This design was run with modified .lib files in place of the original ASAP7 PDK's. Gate delays, capacitances and power were changed (see the excerpt below), so these are not the results of the original ASAP7. The PDK's .lef, .gds and wire RC files are unchanged.

--- config.mk ---
export PLATFORM = asap7
export DESIGN_NAME = cdb_broadcast_queue
export DESIGN_NICKNAME = d
export VERILOG_FILES = /design/src/rtl/cdb_broadcast_queue.sv
export SDC_FILE = /design/constraint.sdc
export NUM_CORES = 1
export LEC_CHECK = 0
export BC_NLDM_LIB_FILES = /design/modified/asap7sc7p5t_AO_RVT_FF_nldm_211120.lib /design/modified/asap7sc7p5t_INVBUF_RVT_FF_nldm_220122.lib /design/modified/asap7sc7p5t_OA_RVT_FF_nldm_211120.lib /design/modified/asap7sc7p5t_SIMPLE_RVT_FF_nldm_211120.lib /design/modified/asap7sc7p5t_SEQ_RVT_FF_nldm_220123.lib
export BUFFER_PORTS_ARGS = -buffer_cell BUFx2_ASAP7_75t_R
export CAP_MARGIN = 40
export CORE_MARGIN = 1.5
export CORE_UTILIZATION = 45
export CORNER = BC
export CTS_BUF_LIST = BUFx8_ASAP7_75t_R
export CTS_CLUSTER_SIZE = 30
export DETAILED_ROUTE_END_ITERATION = 7
export PLACE_DENSITY = 0.67
export SYNTH_ARGS = -nofsm -noshare
export SYNTH_HDL_FRONTEND = slang
export SYNTH_SLANG_ARGS = --single-unit
--- constraint.sdc ---
# times in ps, capacitances in fF
create_clock -name clock -period 640 [get_ports clock]
set_input_delay 128 -clock clock [delete_from_list [all_inputs] [get_ports clock]]
set_output_delay 128 -clock clock [all_outputs]
set_load 0.5 [all_outputs]
--- src/rtl/cdb_broadcast_queue.sv ---
// Completion broadcast queue: gathers finished destination tags from the FU result
// lanes and drives up to N_WAY of them per cycle onto the CDB, oldest first.
module cdb_broadcast_queue #(
  parameter int N_WAY    = 2,
  parameter int N_FU     = 4,
  parameter int CDB_BITS = 6,
  parameter int DEPTH    = 8
) (
  input  logic                           clock,
  input  logic                           reset,
  input  logic [N_FU-1:0]                fu_done_valid,
  input  logic [N_FU-1:0][CDB_BITS-1:0]  fu_done_tag,
  output logic                           fu_ready,
  output logic [N_WAY-1:0][CDB_BITS-1:0] complete_dest_tag,
  output logic [$clog2(DEPTH+1)-1:0]     queue_count
);

  localparam int PTR_W = $clog2(DEPTH);
  localparam int CNT_W = $clog2(DEPTH + 1);
  localparam logic [CNT_W-1:0] DEPTH_C = CNT_W'(DEPTH);
  localparam logic [CNT_W-1:0] N_FU_C  = CNT_W'(N_FU);
  localparam logic [CNT_W-1:0] N_WAY_C = CNT_W'(N_WAY);

  logic [CDB_BITS-1:0]            mem_q [DEPTH];
  logic [CDB_BITS-1:0]            mem_d [DEPTH];
  logic [PTR_W-1:0]               head_q, head_d;
  logic [PTR_W-1:0]               tail_q, tail_d;
  logic [CNT_W-1:0]               count_q, count_d;
  logic [N_WAY-1:0][CDB_BITS-1:0] cdb_q, cdb_d;

  logic [N_FU-1:0]                lane_acc;
  logic [N_FU-1:0][CNT_W-1:0]     pos;
  logic [CNT_W-1:0]               n_acc;
  logic [CNT_W-1:0]               total;
  logic [CNT_W-1:0]               from_q;
  logic [CNT_W-1:0]               k;
  logic [CNT_W-1:0]               used_acc;
  logic [CNT_W-1:0]               n_wr;

  // Depends on the count register only, so FUs see a stable ready all cycle.
  assign fu_ready = (DEPTH_C - count_q) >= N_FU_C;

  // pos[i] is the rank of lane i among this cycle's accepted lanes.
  always_comb begin
    lane_acc = '0;
    pos      = '0;
    n_acc    = '0;
    for (int i = 0; i < N_FU; i++) begin
      pos[i]      = n_acc;
      lane_acc[i] = fu_ready && fu_done_valid[i] && (fu_done_tag[i] != '0);
      if (lane_acc[i]) n_acc = n_acc + CNT_W'(1);
    end
  end

  always_comb begin
    total    = count_q + n_acc;
    from_q   = (count_q < N_WAY_C) ? count_q : N_WAY_C;
    k        = (total < N_WAY_C) ? total : N_WAY_C;
    used_acc = k - from_q;
    n_wr     = n_acc - used_acc;
  end

  // Queue entries fill the low CDB lanes; accepted lanes follow in index order.
  always_comb begin
    cdb_d = '0;
    for (int j = 0; j < N_WAY; j++) begin
      if (CNT_W'(j) < from_q) begin
        cdb_d[j] = mem_q[head_q + PTR_W'(j)];
      end else begin
        for (int i = 0; i < N_FU; i++) begin
          if (lane_acc[i] && (pos[i] + from_q == CNT_W'(j))) cdb_d[j] = fu_done_tag[i];
        end
      end
    end
  end

  // Accepted lanes that did not fit on the bus land at the tail in rank order.
  always_comb begin
    mem_d = mem_q;
    for (int s = 0; s < DEPTH; s++) begin
      for (int i = 0; i < N_FU; i++) begin
        if (lane_acc[i] && (pos[i] >= used_acc) &&
            (tail_q + PTR_W'(pos[i] - used_acc) == PTR_W'(s))) begin
          mem_d[s] = fu_done_tag[i];
        end
      end
    end
  end

  always_comb begin
    head_d  = head_q + PTR_W'(from_q);
    tail_d  = tail_q + PTR_W'(n_wr);
    count_d = count_q + n_acc - k;
  end

  always_ff @(posedge clock) begin
    if (reset) begin
      head_q  <= '0;
      tail_q  <= '0;
      count_q <= '0;
      cdb_q   <= '0;
    end else begin
      head_q  <= head_d;
      tail_q  <= tail_d;
      count_q <= count_d;
      cdb_q   <= cdb_d;
    end
  end

  // Storage needs no reset: entries are only read between head and count.
  always_ff @(posedge clock) begin
    mem_q <= mem_d;
  end

  assign complete_dest_tag = cdb_q;
  assign queue_count       = count_q;

endmodule

--- asap7_excerpts/config.mk ---
# From asap7/config.mk (excerpt)
# A value set with ?= is a default, which the design's own settings replace.
export DONT_USE_CELLS          = *x1p*_ASAP7* *xp*_ASAP7*
export DONT_USE_CELLS          += SDF* ICG*
export IO_PLACER_H             ?= M4
export IO_PLACER_V             ?= M5
export MIN_ROUTING_LAYER       ?= M2
export MIN_CLK_ROUTING_LAYER   ?= M4
export MAX_ROUTING_LAYER       ?= M7
--- asap7_excerpts/tech.lef ---
# From asap7/lef/asap7_tech_1x_201209.lef (excerpt)
LAYER M1
  TYPE ROUTING ;
  DIRECTION VERTICAL ;
  PITCH 0.036 ;
  WIDTH 0.018 ;
END M1
LAYER M2
  TYPE ROUTING ;
  DIRECTION HORIZONTAL ;
  WIDTH 0.018 ;
  PITCH 0.045 0.036 ;
END M2
LAYER M3
  TYPE ROUTING ;
  DIRECTION VERTICAL ;
  PITCH 0.036 ;
  WIDTH 0.018 ;
END M3
LAYER M4
  TYPE ROUTING ;
  DIRECTION HORIZONTAL ;
  PITCH 0.048 ;
  WIDTH 0.024 ;
END M4
LAYER M5
  TYPE ROUTING ;
  DIRECTION VERTICAL ;
  PITCH 0.048 ;
  WIDTH 0.024 ;
END M5
LAYER M6
  TYPE ROUTING ;
  DIRECTION HORIZONTAL ;
  PITCH 0.064 ;
  WIDTH 0.032 ;
END M6
LAYER M7
  TYPE ROUTING ;
  DIRECTION VERTICAL ;
  PITCH 0.064 ;
  WIDTH 0.032 ;
  TYPE ROUTING ;
  DIRECTION VERTICAL ;
END M7
# From asap7/lef/asap7sc7p5t_28_R_1x_220121a.lef (excerpt)
SITE asap7sc7p5t
  CLASS CORE ;
  SIZE 0.054 BY 0.270 ;
END asap7sc7p5t
--- asap7_excerpts/setRC.tcl ---
# From asap7/setRC.tcl (excerpt)
# Resistance in kohm and capacitance in fF, per um of wire. Final timing uses extracted values instead.
set_layer_rc -layer M2 -resistance 4.62311E-02 -capacitance 1.84542E-01
set_layer_rc -layer M3 -resistance 3.63251E-02 -capacitance 1.53955E-01
set_layer_rc -layer M4 -resistance 2.03083E-02 -capacitance 1.89434E-01
set_layer_rc -layer M5 -resistance 1.93005E-02 -capacitance 1.71593E-01
set_layer_rc -layer M6 -resistance 1.18619E-02 -capacitance 1.76146E-01
set_layer_rc -layer M7 -resistance 1.25311E-02 -capacitance 1.47030E-01
set_wire_rc -signal -resistance 3.23151E-02 -capacitance 1.73323E-01
set_wire_rc -clock -resistance 5.13971E-02 -capacitance 1.44549E-01
--- asap7_excerpts/modified/cells.lib ---
/* Modified .lib (not the original ASAP7 values) */
/* Excerpt of the modified library that the flow read. Cells: for some kinds of gate, the type with
   the most total area after synthesis (run 1). Some cells of the worst setup path after layout (run
   1) are included. Delay tables are given for some arcs of that path, cut to the rows and columns
   near its slews and loads. Of an arc's conditions, only those that set its delay on the path are
   kept. The other tables are samples, cut to their first index points. All files have the units and
   conditions of the first. Everything else is left out. */
/* /design/modified/asap7sc7p5t_AO_RVT_FF_nldm_211120.lib (modified) */
library (asap7sc7p5t_AO_RVT_FF_nldm_211120) {
  delay_model : table_lookup;
  capacitive_load_unit (1,ff);
  leakage_power_unit : "1pW";
  time_unit : "1ps";
  voltage_unit : "1V";
  nom_voltage : 0.77;
  lu_table_template (delay_template_7x7_x1) {
    variable_1 : input_net_transition;
    variable_2 : total_output_net_capacitance;
  }
  power_lut_template (power_template_7x7_x1) {
    variable_1 : input_transition_time;
    variable_2 : total_output_net_capacitance;
  }
  cell (AO221x1_ASAP7_75t_R) {
    area : 0.1458;
    leakage_power () {
      value : 135.86;
    }
    pin (Y) {
      direction : output;
      function : "(A1 * A2) + (B1 * B2) + (C)";
      max_capacitance : 46.08;
      internal_power () {
        related_pin : "C";
        when : "(!A1 * !A2 * !B1 * !B2)";
        rise_power (power_template_7x7_x1) {
          index_1 ("5, 10");
          index_2 ("0.72, 1.44, 2.88");
          values ( \
            "0.0891886, 0.0927612, 0.0967306", \
            "0.0865721, 0.0899777, 0.093101" \
          );
        }
      }
    }
    pin (A1) {
      direction : input;
      capacitance : 0.346103;
    }
    pin (A2) {
      direction : input;
      capacitance : 0.32354;
    }
    pin (B1) {
      direction : input;
      capacitance : 0.376487;
    }
    pin (B2) {
      direction : input;
      capacitance : 0.354807;
    }
    pin (C) {
      direction : input;
      capacitance : 0.352712;
    }
  }
  cell (AO32x1_ASAP7_75t_R) {
    area : 0.11664;
    pin (Y) {
      direction : output;
      function : "(A1 * A2 * A3) + (B1 * B2)";
      max_capacitance : 46.08;
      timing () {
        related_pin : "A1";
        timing_sense : positive_unate;
        timing_type : combinational;
        when : "(A2 * A3 * B1 * !B2)";
        cell_fall (delay_template_7x7_x1) {
          index_1 ("10, 20");
          index_2 ("5.76, 11.52");
          values ( \
            "20.2611, 28.3865", \
            "21.55, 29.6776" \
          );
        }
      }
    }
    pin (A1) {
      direction : input;
      capacitance : 0.366916;
    }
    pin (A2) {
      direction : input;
      capacitance : 0.310026;
    }
    pin (A3) {
      direction : input;
      capacitance : 0.341516;
    }
    pin (B1) {
      direction : input;
      capacitance : 0.3207;
    }
    pin (B2) {
      direction : input;
      capacitance : 0.292439;
    }
  }
}
/* /design/modified/asap7sc7p5t_INVBUF_RVT_FF_nldm_220122.lib (modified) */
library (asap7sc7p5t_INVBUF_RVT_FF_nldm_211120) {
  lu_table_template (delay_template_7x7_x1) {
    variable_1 : input_net_transition;
    variable_2 : total_output_net_capacitance;
  }
  cell (BUFx2_ASAP7_75t_R) {
    area : 0.0729;
    leakage_power () {
      value : 80.8901;
    }
    pin (Y) {
      direction : output;
      function : "A";
      max_capacitance : 92.16;
    }
    pin (A) {
      direction : input;
      capacitance : 0.478945;
    }
  }
  cell (BUFx3_ASAP7_75t_R) {
    area : 0.08748;
    pin (Y) {
      direction : output;
      function : "A";
      max_capacitance : 92.16;
      timing () {
        related_pin : "A";
        timing_sense : positive_unate;
        timing_type : combinational;
        cell_fall (delay_template_7x7_x1) {
          index_1 ("20, 40, 80");
          index_2 ("2.88, 5.76, 11.52");
          values ( \
            "18.6661, 21.408, 26.2685", \
            "23.4254, 26.2889, 31.2451", \
            "30.0965, 33.123, 38.1954" \
          );
        }
      }
    }
    pin (A) {
      direction : input;
      capacitance : 0.575616;
    }
  }
  cell (INVx1_ASAP7_75t_R) {
    area : 0.04374;
    leakage_power () {
      value : 41.0964;
    }
    pin (Y) {
      direction : output;
      function : "!A";
      max_capacitance : 46.08;
      timing () {
        related_pin : "A";
        timing_sense : negative_unate;
        timing_type : combinational;
        cell_rise (delay_template_7x7_x1) {
          index_1 ("10, 20");
          index_2 ("0.72, 1.44, 2.88");
          values ( \
            "5.75337, 7.632, 10.9517", \
            "7.55712, 10.0525, 13.9846" \
          );
        }
      }
    }
    pin (A) {
      direction : input;
      capacitance : 0.594833;
    }
  }
}
/* /design/modified/asap7sc7p5t_OA_RVT_FF_nldm_211120.lib (modified) */
library (asap7sc7p5t_OA_RVT_FF_nldm_211120) {
  lu_table_template (delay_template_7x7_x1) {
    variable_1 : input_net_transition;
    variable_2 : total_output_net_capacitance;
  }
  cell (OA211x2_ASAP7_75t_R) {
    area : 0.11664;
    pin (Y) {
      direction : output;
      function : "(A1 * B * C) + (A2 * B * C)";
      max_capacitance : 92.16;
      timing () {
        related_pin : "C";
        timing_sense : positive_unate;
        timing_type : combinational;
        when : "(A1 * A2 * B)";
        cell_fall (delay_template_7x7_x1) {
          index_1 ("10, 20");
          index_2 ("1.44, 2.88");
          values ( \
            "16.0555, 17.6894", \
            "17.8927, 19.5294" \
          );
        }
      }
    }
    pin (A1) {
      direction : input;
      capacitance : 0.367993;
    }
    pin (A2) {
      direction : input;
      capacitance : 0.387885;
    }
    pin (B) {
      direction : input;
      capacitance : 0.297172;
    }
    pin (C) {
      direction : input;
      capacitance : 0.304137;
    }
  }
  cell (OA21x2_ASAP7_75t_R) {
    area : 0.10206;
    leakage_power () {
      value : 183.509;
    }
    pin (Y) {
      direction : output;
      function : "(A1 * B) + (A2 * B)";
      max_capacitance : 92.16;
    }
    pin (A1) {
      direction : input;
      capacitance : 0.420483;
    }
    pin (A2) {
      direction : input;
      capacitance : 0.440973;
    }
    pin (B) {
      direction : input;
      capacitance : 0.432698;
    }
  }
}
/* /design/modified/asap7sc7p5t_SIMPLE_RVT_FF_nldm_211120.lib (modified) */
library (asap7sc7p5t_SIMPLE_RVT_FF_nldm_250407) {
  lu_table_template (delay_template_7x7) {
    variable_1 : input_net_transition;
    variable_2 : total_output_net_capacitance;
  }
  power_lut_template (power_template_7x7) {
    variable_1 : input_transition_time;
    variable_2 : total_output_net_capacitance;
  }
  cell (AND2x2_ASAP7_75t_R) {
    area : 0.08748;
    cell_leakage_power : 156.276;
    leakage_power () {
      value : 156.276;
    }
    pin (Y) {
      direction : output;
      function : "(A * B)";
      max_capacitance : 92.16;
      internal_power () {
        related_pin : "B";
        rise_power (power_template_7x7) {
          index_1 ("5, 10");
          index_2 ("1.44, 2.88");
          values ( \
            "0.381133, 0.39386", \
            "0.37537, 0.386495" \
          );
        }
      }
    }
    pin (A) {
      direction : input;
      capacitance : 0.458077;
    }
    pin (B) {
      direction : input;
      capacitance : 0.467379;
    }
  }
  cell (AND4x1_ASAP7_75t_R) {
    area : 0.10206;
    pin (Y) {
      direction : output;
      function : "(A * B * C * D)";
      max_capacitance : 46.08;
      timing () {
        related_pin : "A";
        timing_sense : positive_unate;
        timing_type : combinational;
        cell_fall (delay_template_7x7) {
          index_1 ("20, 40, 80, 160");
          index_2 ("5.76, 11.52, 23.04");
          values ( \
            "21.1681, 31.7176, 52.7304", \
            "23.9257, 34.4991, 55.5382", \
            "27.5184, 38.1289, 59.2174", \
            "32.2772, 42.8501, 63.9278" \
          );
        }
      }
    }
    pin (A) {
      direction : input;
      capacitance : 0.532648;
    }
    pin (B) {
      direction : input;
      capacitance : 0.497226;
    }
    pin (C) {
      direction : input;
      capacitance : 0.49581;
    }
    pin (D) {
      direction : input;
      capacitance : 0.510345;
    }
  }
  cell (FAx1_ASAP7_75t_R) {
    area : 0.20412;
    cell_leakage_power : 213.782;
    leakage_power () {
      value : 213.782;
    }
    pin (CON) {
      direction : output;
      function : "(!A * !B) + (!A * !CI) + (!B * !CI)";
      max_capacitance : 46.08;
    }
    pin (SN) {
      direction : output;
      function : "(A * B * !CI) + (A * !B * CI) + (!A * B * CI) + (!A * !B * !CI)";
      max_capacitance : 46.08;
      timing () {
        related_pin : "CI";
        timing_sense : non_unate;
        timing_type : combinational;
        cell_fall (delay_template_7x7) {
          index_1 ("5, 10, 20");
          index_2 ("2.88, 5.76");
          values ( \
            "49.6639, 82.8584", \
            "51.0595, 84.3404", \
            "53.9013, 87.241" \
          );
        }
      }
    }
    pin (A) {
      direction : input;
      capacitance : 1.57333;
    }
    pin (B) {
      direction : input;
      capacitance : 1.72632;
    }
    pin (CI) {
      direction : input;
      capacitance : 1.27149;
    }
  }
  cell (NAND2x1_ASAP7_75t_R) {
    area : 0.08748;
    cell_leakage_power : 65.7205;
    leakage_power () {
      value : 65.7205;
    }
    pin (Y) {
      direction : output;
      function : "(!A) + (!B)";
      max_capacitance : 46.08;
      timing () {
        related_pin : "B";
        timing_sense : negative_unate;
        timing_type : combinational;
        cell_rise (delay_template_7x7) {
          index_1 ("5, 10, 20");
          index_2 ("2.88, 5.76, 11.52");
          values ( \
            "8.10295, 13.1753, 23.1924", \
            "9.16753, 14.2755, 24.3246", \
            "11.3948, 16.5121, 26.5977" \
          );
        }
      }
    }
    pin (A) {
      direction : input;
      capacitance : 0.960292;
    }
    pin (B) {
      direction : input;
      capacitance : 0.961689;
    }
  }
  cell (NOR2x1_ASAP7_75t_R) {
    area : 0.08748;
    cell_leakage_power : 38.5332;
    leakage_power () {
      value : 38.5332;
    }
    pin (Y) {
      direction : output;
      function : "(!A * !B)";
      max_capacitance : 46.08;
      timing () {
        related_pin : "A";
        timing_sense : negative_unate;
        timing_type : combinational;
        cell_rise (delay_template_7x7) {
          index_1 ("5, 10");
          index_2 ("0.72, 1.44, 2.88");
          values ( \
            "5.01103, 6.40619, 9.13493", \
            "5.91112, 7.35081, 10.0932" \
          );
        }
      }
    }
    pin (A) {
      direction : input;
      capacitance : 0.99139;
    }
    pin (B) {
      direction : input;
      capacitance : 1.00481;
    }
  }
  cell (OR3x1_ASAP7_75t_R) {
    area : 0.08748;
    cell_leakage_power : 75.719;
    leakage_power () {
      value : 75.719;
    }
    pin (Y) {
      direction : output;
      function : "(A) + (B) + (C)";
      max_capacitance : 46.08;
    }
    pin (A) {
      direction : input;
      capacitance : 0.457587;
    }
    pin (B) {
      direction : input;
      capacitance : 0.429231;
    }
    pin (C) {
      direction : input;
      capacitance : 0.452388;
    }
  }
  cell (OR4x1_ASAP7_75t_R) {
    area : 0.10206;
    pin (Y) {
      direction : output;
      function : "(A) + (B) + (C) + (D)";
      max_capacitance : 46.08;
      timing () {
        related_pin : "D";
        timing_sense : positive_unate;
        timing_type : combinational;
        cell_fall (delay_template_7x7) {
          index_1 ("10, 20, 40, 80");
          index_2 ("0.72, 1.44, 2.88");
          values ( \
            "24.1706, 26.8162, 31.142", \
            "25.5563, 28.2091, 32.5348", \
            "27.7428, 30.4519, 34.8399", \
            "30.8765, 33.6576, 38.1552" \
          );
        }
      }
    }
    pin (A) {
      direction : input;
      capacitance : 0.459851;
    }
    pin (B) {
      direction : input;
      capacitance : 0.429551;
    }
    pin (C) {
      direction : input;
      capacitance : 0.428634;
    }
    pin (D) {
      direction : input;
      capacitance : 0.44131;
    }
  }
  cell (XNOR2x2_ASAP7_75t_R) {
    area : 0.16038;
    cell_leakage_power : 274.77;
    leakage_power () {
      value : 274.77;
    }
    pin (Y) {
      direction : output;
      function : "(A * B) + (!A * !B)";
      max_capacitance : 92.16;
      timing () {
        related_pin : "B";
        timing_sense : negative_unate;
        timing_type : combinational;
        when : "!A";
        cell_fall (delay_template_7x7) {
          index_1 ("5, 10");
          index_2 ("1.44, 2.88, 5.76");
          values ( \
            "13.9992, 15.4782, 17.9012", \
            "14.6833, 16.1593, 18.5821" \
          );
        }
      }
    }
    pin (A) {
      direction : input;
      capacitance : 0.974016;
    }
    pin (B) {
      direction : input;
      capacitance : 0.912906;
    }
  }
}
/* /design/modified/asap7sc7p5t_SEQ_RVT_FF_nldm_220123.lib (modified) */
library (asap7sc7p5t_SEQ_RVT_FF_nldm_220123) {
  lu_table_template (delay_template_7x7) {
    variable_1 : input_net_transition;
    variable_2 : total_output_net_capacitance;
  }
  power_lut_template (passive_power_template_7x1) {
    variable_1 : input_transition_time;
  }
  cell (DFFHQNx1_ASAP7_75t_R) {
    area : 0.2916;
    leakage_power () {
      value : 183.852;
    }
    pin (QN) {
      direction : output;
      function : "IQN";
      max_capacitance : 46.08;
      timing () {
        related_pin : "CLK";
        timing_sense : non_unate;
        timing_type : rising_edge;
        cell_rise (delay_template_7x7) {
          index_1 ("5, 10, 20");
          index_2 ("0.72, 1.44, 2.88");
          values ( \
            "26.3288, 28.9272, 33.1757", \
            "27.5557, 30.1231, 34.3763", \
            "29.5555, 32.1555, 36.4031" \
          );
        }
      }
    }
    pin (CLK) {
      direction : input;
      capacitance : 0.386287;
      internal_power () {
        when : "(!D * !QN)";
        fall_power (passive_power_template_7x1) {
          index_1 ("5, 10, 20");
          values ( \
            "0.656944, 0.651641, 0.646922" \
          );
        }
      }
    }
    pin (D) {
      direction : input;
      capacitance : 0.459799;
    }
    ff (IQN,IQNN) {
      clocked_on : "CLK";
      next_state : "!D";
    }
  }
}
# results with the modified .lib
# --- The excerpt's cells in the synthesized netlist (run 1) ---
synth_cell_usage:
  columns: ["cell_type", "n", "area_um2"]
  rows:
  - ["DFFHQNx1", 70, 20.412]
  - ["AO221x1", 74, 10.789]
  - ["AND2x2", 72, 6.299]
  - ["OA21x2", 53, 5.409]
  - ["XNOR2x2", 33, 5.293]
  - ["BUFx2", 60, 4.374]
  - ["NAND2x1", 49, 4.287]
  - ["OA211x2", 36, 4.199]
  - ["NOR2x1", 41, 3.587]
  - ["INVx1", 81, 3.543]
  - ["OR3x1", 27, 2.362]
  - ["AND4x1", 23, 2.347]
  - ["BUFx3", 24, 2.100]
  - ["FAx1", 8, 1.633]
  - ["OR4x1", 14, 1.429]
  - ["AO32x1", 4, 0.467]
  - ["other types (33)", 280, 32.309]
  - ["all cells", 949, 110.837]

# --- Slew, load and delay along the final worst setup path (run 1) ---
# With extracted wires. A load is pins plus wire; the timer also models wire resistance, so a delay can differ from the table's value at that load.
layout_launch:
  kind: "input to register"
  input_arrival_ps: 128.0
layout_path_arcs:
  columns: ["cell_type", "pins", "edges", "input_wire_delay_ps", "input_transition_ps", "load_cap_fF", "arc_delay_ps"]
  rows:
  - ["BUFx2", "A -> Y", "fall -> fall", 0.0, 0.1, 7.13, 18.6]
  - ["OR4x1", "D -> Y", "fall -> fall", 2.4, 23.8, 1.59, 29.0]
  - ["OAI21x1", "A2 -> Y", "fall -> rise", 0.2, 13.6, 1.58, 6.6]
  - ["XNOR2x2", "B -> Y", "rise -> fall", 0.1, 8.8, 2.81, 15.8]
  - ["NAND2x1", "B -> Y", "fall -> rise", 0.3, 7.1, 6.52, 14.4]
  - ["XNOR2x2", "A -> Y", "rise -> fall", 0.9, 31.4, 4.15, 19.6]
  - ["OR2x2", "B -> Y", "fall -> fall", 0.3, 9.3, 1.72, 16.5]
  - ["XNOR2x2", "A -> Y", "fall -> fall", 0.1, 8.4, 2.42, 12.3]
  - ["FAx1", "CI -> CON", "fall -> rise", 0.3, 6.6, 1.06, 14.7]
  - ["FAx1", "CON -> SN", "rise -> fall", 0.0, 28.4, 0.62, 10.9]
  - ["BUFx3", "A -> Y", "fall -> fall", 0.0, 20.8, 5.77, 21.4]
  - ["INVx1", "A -> Y", "fall -> rise", 0.3, 13.7, 0.98, 7.2]
  - ["NAND2x1", "A -> Y", "rise -> fall", 0.0, 8.5, 0.99, 4.5]
  - ["OR2x6", "B -> Y", "fall -> fall", 0.1, 5.4, 3.09, 17.1]
  - ["AO22x2", "B2 -> Y", "fall -> fall", 0.1, 8.3, 6.50, 15.2]
  - ["AO32x1", "A1 -> Y", "fall -> fall", 1.2, 14.0, 6.00, 20.8]
  - ["INVx4", "A -> Y", "fall -> rise", 0.7, 21.5, 7.33, 11.0]
  - ["FAx1", "CI -> SN", "rise -> fall", 0.7, 14.8, 3.59, 59.9]
  - ["FAx1", "B -> SN", "fall -> fall", 0.4, 69.3, 3.12, 69.2]
  - ["AND4x1", "A -> Y", "fall -> fall", 0.3, 60.9, 11.88, 34.3]
  - ["OR4x1", "A -> Y", "fall -> fall", 4.0, 54.2, 2.75, 36.9]
  - ["OA211x2", "C -> Y", "fall -> fall", 0.3, 19.7, 0.89, 17.2]
  - ["AOI21x1", "B -> Y", "fall -> rise", 0.1, 5.4, 0.55, 4.3]
layout_path_end:
  arrival_time_ps: 617.9
  required_ps: 673.9
  path_slack_ps: 56.0

# results with the modified .lib
==> results.json, run 1 <==
{
  "status": "finished clean",
  "crit_required_ps": 674,
  "drt-initial-drc-count": 498,
  "area_growth_pct": 0.658,
  "dieArea_um2": 349,
  "critPathArrivalTime_ps": 618,
  "fin_worst_skew_ps": 4.21,
  "grt_max_degree": 36,
  "grtUsagem3_pct": 20.9,
  "syn_area_um2": 111,
  "die_w_um": 18.7,
  "setup_viol": 0,
  "r2r_end": "mem_q[33]",
  "grt-busiest-layer": "M2",
  "synthArstFlopShare_pct": 0,
  "avgRoutedWirePerCell_um": 3.05,
  "ioPinCount": 47,
  "fmax_mhz": 1710,
  "r2r_setup_slack_ps": 103,
  "r2r.worst_path.cells": 21,
  "worstSetupPathType": "input pin to register",
  "core_region_area_um2": 241,
  "cts.sinks": 70,
  "dieHeight_um": 18.7,
  "antenna_cells": 0,
  "rr_startpoint": "queue_count[0]",
  "clock_latency_ps": 42,
  "finalSetupTns_ps": 0,
  "slew_viol_final": 0,
  "htree_num_levels": 3,
  "yosysSeqAreaShare_pct": 18.4,
  "hp-class": "register to register",
  "via_count": 9437,
  "ctsHoldBuffers": 0,
  "post_synth.cell_area_avg_um2": 0.117,
  "max_cap_violations": 0,
  "cts-root-buf": "BUFx8",
  "drt-vias-per-instance": 9.15,
  "synthDistinctLibCells": 49,
  "port_buffers": 46,
  "tightest_slew_ps": 131,
  "rows": 57,
  "grt_overflow": 0,
  "holdPathStages": 1,
  "synth_cells": 949,
  "hold_viol": 0,
  "period_share_pct": 91.2,
  "grtUsageTotal_pct": 10.6,
  "m4_length_um": 446,
  "initial_utilization_pct": 46.0,
  "drive_gt1_share_pct": 34.0,
  "rsz0062_at_grt": "no",
  "routed-wl-m3_mm": 1.49,
  "synth_area_leaders": "DFFHQNx1 18%, AO221x1 9.7%, AO21x1 6.0%",
  "gp_congestion": 0.647,
  "grt_pass1_wl_mm": 4.57,
  "min_delay_worst_endpoint": "mem_q[11]",
  "synthTopCellsByCount": "81 x INVx1, 76 x AO21x1, 74 x AO221x1",
  "synth-warning-count": 1,
  "cts.repair.resized": 0,
  "synth_area_leader_cell": "DFFHQNx1",
  "max_slew_margin_pct": 59.0,
  "wl_m2_mm": 1.09,
  "clk_pin_slew_ps": 11,
  "min_period_ps": 584,
  "cts_buffers": 9,
  "drtAntennaViolNets": 0,
  "grt_pass1_vias": 7807,
  "m4_usage_pct": 3.71,
  "num-nets-final": 950,
  "grtUsagem2_pct": 24.2,
  "yosys_register_bits": 70,
  "tritoncts": "built",
  "ys.flop_type": "DFFHQNx1",
  "hpwl_mm": 2.46,
  "cts_max_path_buffers": 2,
  "synth_top_area_share_pct": 18.4,
  "drtPass1Iterations": 4,
  "syn_nets": 987,
  "startpoint_type": "input pin",
  "post-cts-setup-buffers": 0,
  "yosysMostFrequentCell": "INVx1",
  "cp-end-kind": "register",
  "hold_path.startpoint": "mem_q[11]",
  "wl_mm": 3.14,
  "cp_max_fo": 14,
  "drc": 0
}
-- worst max-delay path by stage --
stage                    from        end  slack (ps)
2_1_floorplan  fu_done_tag[0]  mem_q[43]          35
3_3_place_gp   fu_done_tag[1]  mem_q[30]          27
3_5_place_dp   fu_done_tag[1]  mem_q[31]          20
4_1_cts        fu_done_tag[3]  mem_q[33]          68
5_1_grt        fu_done_tag[1]  mem_q[32]          43
6_report       fu_done_tag[0]  mem_q[33]          56
-- stage by stage --
stage          instances  area (µm²)  worst slack, ps  util, %  hold slack [ps]
2_1_floorplan        949         111             34.8        -             22.4
6_report            1031         112             56.0     46.3             24.6
5_1_grt             1031         112             43.2     46.3             25.1
3_3_place_gp        1015         110             27.0     45.4             24.0
4_1_cts             1031         112             67.6     46.3             24.2
3_5_place_dp        1015         110             19.7     45.4             24.0
-- layer usage --
layer  vias to the layer above  part of all wire (%)
M1                        3385                     -
M2                        5092                    35
M3                         854                    47
M4                         106                    14
M5                           0                   3.5
M6                           0                     0
M7                           -                     0
-- kinds of logic after synthesis --
group                    count (synthesis)  share of synthesized area (%)
AO/OA/AOI/OAI                          341                           37.7
AND/OR/NAND/NOR                        307                           25.6
buffers and inverters                  182                           10.9
flip-flops                              70                           18.4
XOR/XNOR                                40                           5.81
adder cells (fa/ha/maj)                  9                           1.59
-- layout make-up --
cell class              count  area, µm²
fillers                  1259        129
multi-input cells         697       78.4
flip-flops and latches     70       20.4
inverters                  86       3.89
repair buffers             48       3.53
well taps                 114       3.32
clock buffers               9       1.57
clock inverters             7      0.467
-- worst max-delay path, stage by stage --
cell	delay, ps
BUFx2	19
OR4x1	29
OAI21x1	7
XNOR2x2	16
NAND2x1	14
XNOR2x2	20
OR2x2	17
XNOR2x2	12
FAx1	26
BUFx3	21
INVx1	7
NAND2x1	5
OR2x6	17
AO22x2	15
AO32x1	21
INVx4	11
FAx1	60
FAx1	69
AND4x1	34
OR4x1	37
OA211x2	17
AOI21x1	4
-- flip-flops by register name, indices dropped and copies added (netlist names) --
name / count
complete_dest_tag: 12
mem_q: 48
queue_count: 4
tail_q: 3
head_q: 3
-- placed cells by master (no fill, tap or decap), drive strengths merged, types with 18 or more instances in the layout --
master,instances
INV,93
AO21,76
AO221,74
AND2,73
DFFHQN,70
BUF,57
OA21,53
NAND2,49
NOR2,41
AND3,37
OA211,36
XNOR2,35
OR3,28
AND4,25
OR2,21
OAI21,18
Power of run 1 is left out: the tool's default activity adds up to more than one toggle a clock period on the data nets, which glitch-free logic cannot reach.
==> run 2: changes to the inputs <==
Clock period 640 ps to 710 ps, I/O delays scaled along.
# results with the modified .lib
==> run 2 against run 1 <==
  * Die area is the same
  * Non-clock buffer count shrank 1
  * Worst hold slack lost 0.20 ps
  * Worst setup slack gained 38 ps
  * Critical path depth is the same
  * Clock skew shrank 1.3 ps
  * Count of clock-buffer cells in the layout grew 1
  * Critical endpoint is now mem_q[35]
  * Highest routed layer unchanged
==> results.json, run 2 (same netlist as run 1, synthesis figures left out) <==
{
  "tritoncts": "built",
  "max_cap_violations": 0,
  "pre_cts_ws_ps": 60.1,
  "status": "finished clean",
  "avgRoutedWirePerCell_um": 2.97,
  "via_count": 9353,
  "core_region_area_um2": 241,
  "critPathMaxStageDelay_ps": 70,
  "fin_ws_ps": 94.3,
  "ioPinCount": 47,
  "cp_slowest_cell": "FAx1",
  "critPathBufInv": 5,
  "initial_utilization_pct": 46.0,
  "crit_required_ps": 743,
  "tightest_slew_ps": 131,
  "clk_pin_slew_ps": 10,
  "cts.sinks": 70,
  "drtAntennaViolNets": 0,
  "wl_m2_mm": 1.10,
  "layout_common_cells": "82 x INVx1, 76 x AO21x1, 74 x AO221x1, 72 x AND2x2, 70 x DFFHQNx1",
  "cp_common_cell": "FAx1",
  "drc": 0,
  "cts_max_path_buffers": 2,
  "grtUsagem2_pct": 24.6,
  "grtUsagem3_pct": 20.7,
  "slew_viol_final": 0,
  "drtPass1Iterations": 4,
  "grtUsageTotal_pct": 10.3,
  "m4_length_um": 404,
  "fmax_mhz": 1620,
  "post-cts-setup-buffers": 0,
  "min_period_ps": 616,
  "port_buffers": 46,
  "cp_max_fo": 14,
  "grt_pass1_wl_mm": 4.52,
  "grt_overflow": 0,
  "htree_num_levels": 3,
  "setup_viol": 0,
  "hold_viol": 0,
  "fin_worst_skew_ps": 2.89,
  "cts_buffers": 9,
  "period_share_pct": 86.7,
  "routed-wl-m3_mm": 1.47,
  "design_area_um2": 112,
  "dieArea_um2": 349,
  "drt-vias-per-instance": 9.08,
  "finalSetupTns_ps": 0,
  "antenna_cells": 0,
  "startpoint_type": "input pin",
  "gp_congestion": 0.605,
  "critPathArrivalTime_ps": 648,
  "regMostFlops": "mem_q",
  "r2r_setup_slack_ps": 165,
  "drt-initial-drc-count": 393,
  "nFillCells": 1293,
  "clock_latency_ps": 41,
  "cts-root-buf": "BUFx8",
  "path_cells": "BUFx2 > OR4x1 > OAI21x1 > OR3x1 > OR2x2 > OAI21x1 > INVx1 > XNOR2x2 > FAx1 > BUFx3 > INVx1 > NAND2x1 > OR2x6 > AO22x2 > AO32x1 > INVx4 > FAx1 > FAx1 > AND4x1 > OR4x1 > OA211x2 > AOI21x1",
  "rsz0062_at_grt": "no",
  "grt_max_degree": 36,
  "holdWs_ps": 24.4,
  "hp-class": "register to register",
  "max_slew_margin_pct": 59.1,
  "drive_gt1_share_pct": 34.0,
  "placed_area_um2": 109,
  "area_growth_pct": 0.684,
  "wl_mm": 3.06,
  "cp-end-kind": "register",
  "hpwl_mm": 2.41,
  "rows": 57,
  "ctsHoldBuffers": 0,
  "die_w_um": 18.7,
  "m4_usage_pct": 2.73,
  "layout_commonest_cell": "INVx1",
  "dieHeight_um": 18.7,
  "worstSetupPathType": "input pin to register",
  "cts.repair.resized": 0,
  "largest_register_ffs": 48,
  "grt-busiest-layer": "M2",
  "crit_family": "simple AND/OR/NAND/NOR gates",
  "grt_pass1_vias": 7740,
  "num-nets-final": 949
}
## run 2: through the flow
| step | instances | util (%) |
|---|---|---|
| final | 1030 | 46.3 |
| after detailed placement | 1014 | 45.4 |
| after global placement | 1014 | 45.4 |
| after floorplan | 949 | - |
| after global routing | 1030 | 46.3 |
| after CTS | 1030 | 46.3 |
## run 2: worst paths after layout
kind             startpoint         to  cells past startpoint
max          fu_done_tag[3]  mem_q[35]                     22
min               mem_q[31]  mem_q[31]                      1
min reg2reg       mem_q[31]  mem_q[31]                      1
max reg2reg  queue_count[0]  mem_q[35]                     21
## run 2: layout make-up
class                           count  area [µm²]  area share (%)
Multi-Input combinational cell    697        78.4            70.2
Timing Repair Buffer               47        3.44            3.08
Clock buffer                       10        1.75            1.57
Clock inverter                      6       0.408           0.366
Sequential cell                    70        20.4            18.3
Tap cell                          114        3.32            2.98
Inverter                           86        3.89            3.49
## run 2: worst reg2reg max path, stage by stage, from the launching register on
cell and delay [ps]:
DFFHQNx1 48, INVx2 20, OA211x2 18, OR3x1 40, OR2x2 30, OAI21x1 9, INVx1 9, XNOR2x2 13
FAx1 25, BUFx3 21, INVx1 8, NAND2x1 4, OR2x6 17, AO22x2 16, AO32x1 21, INVx4 11
FAx1 60, FAx1 70, AND4x1 34, OR4x1 41, OA211x2 17, AOI21x1 5
## run 2: metal layers
metal | vias to the layer above | share of wire (%)
M3 | 816 | 48
M5 | 0 | 2.9
M7 | - | 0
M1 | 3384 | -
M2 | 5062 | 36
M4 | 91 | 13
M6 | 0 | 0
Power of run 2 is left out for the same reason.
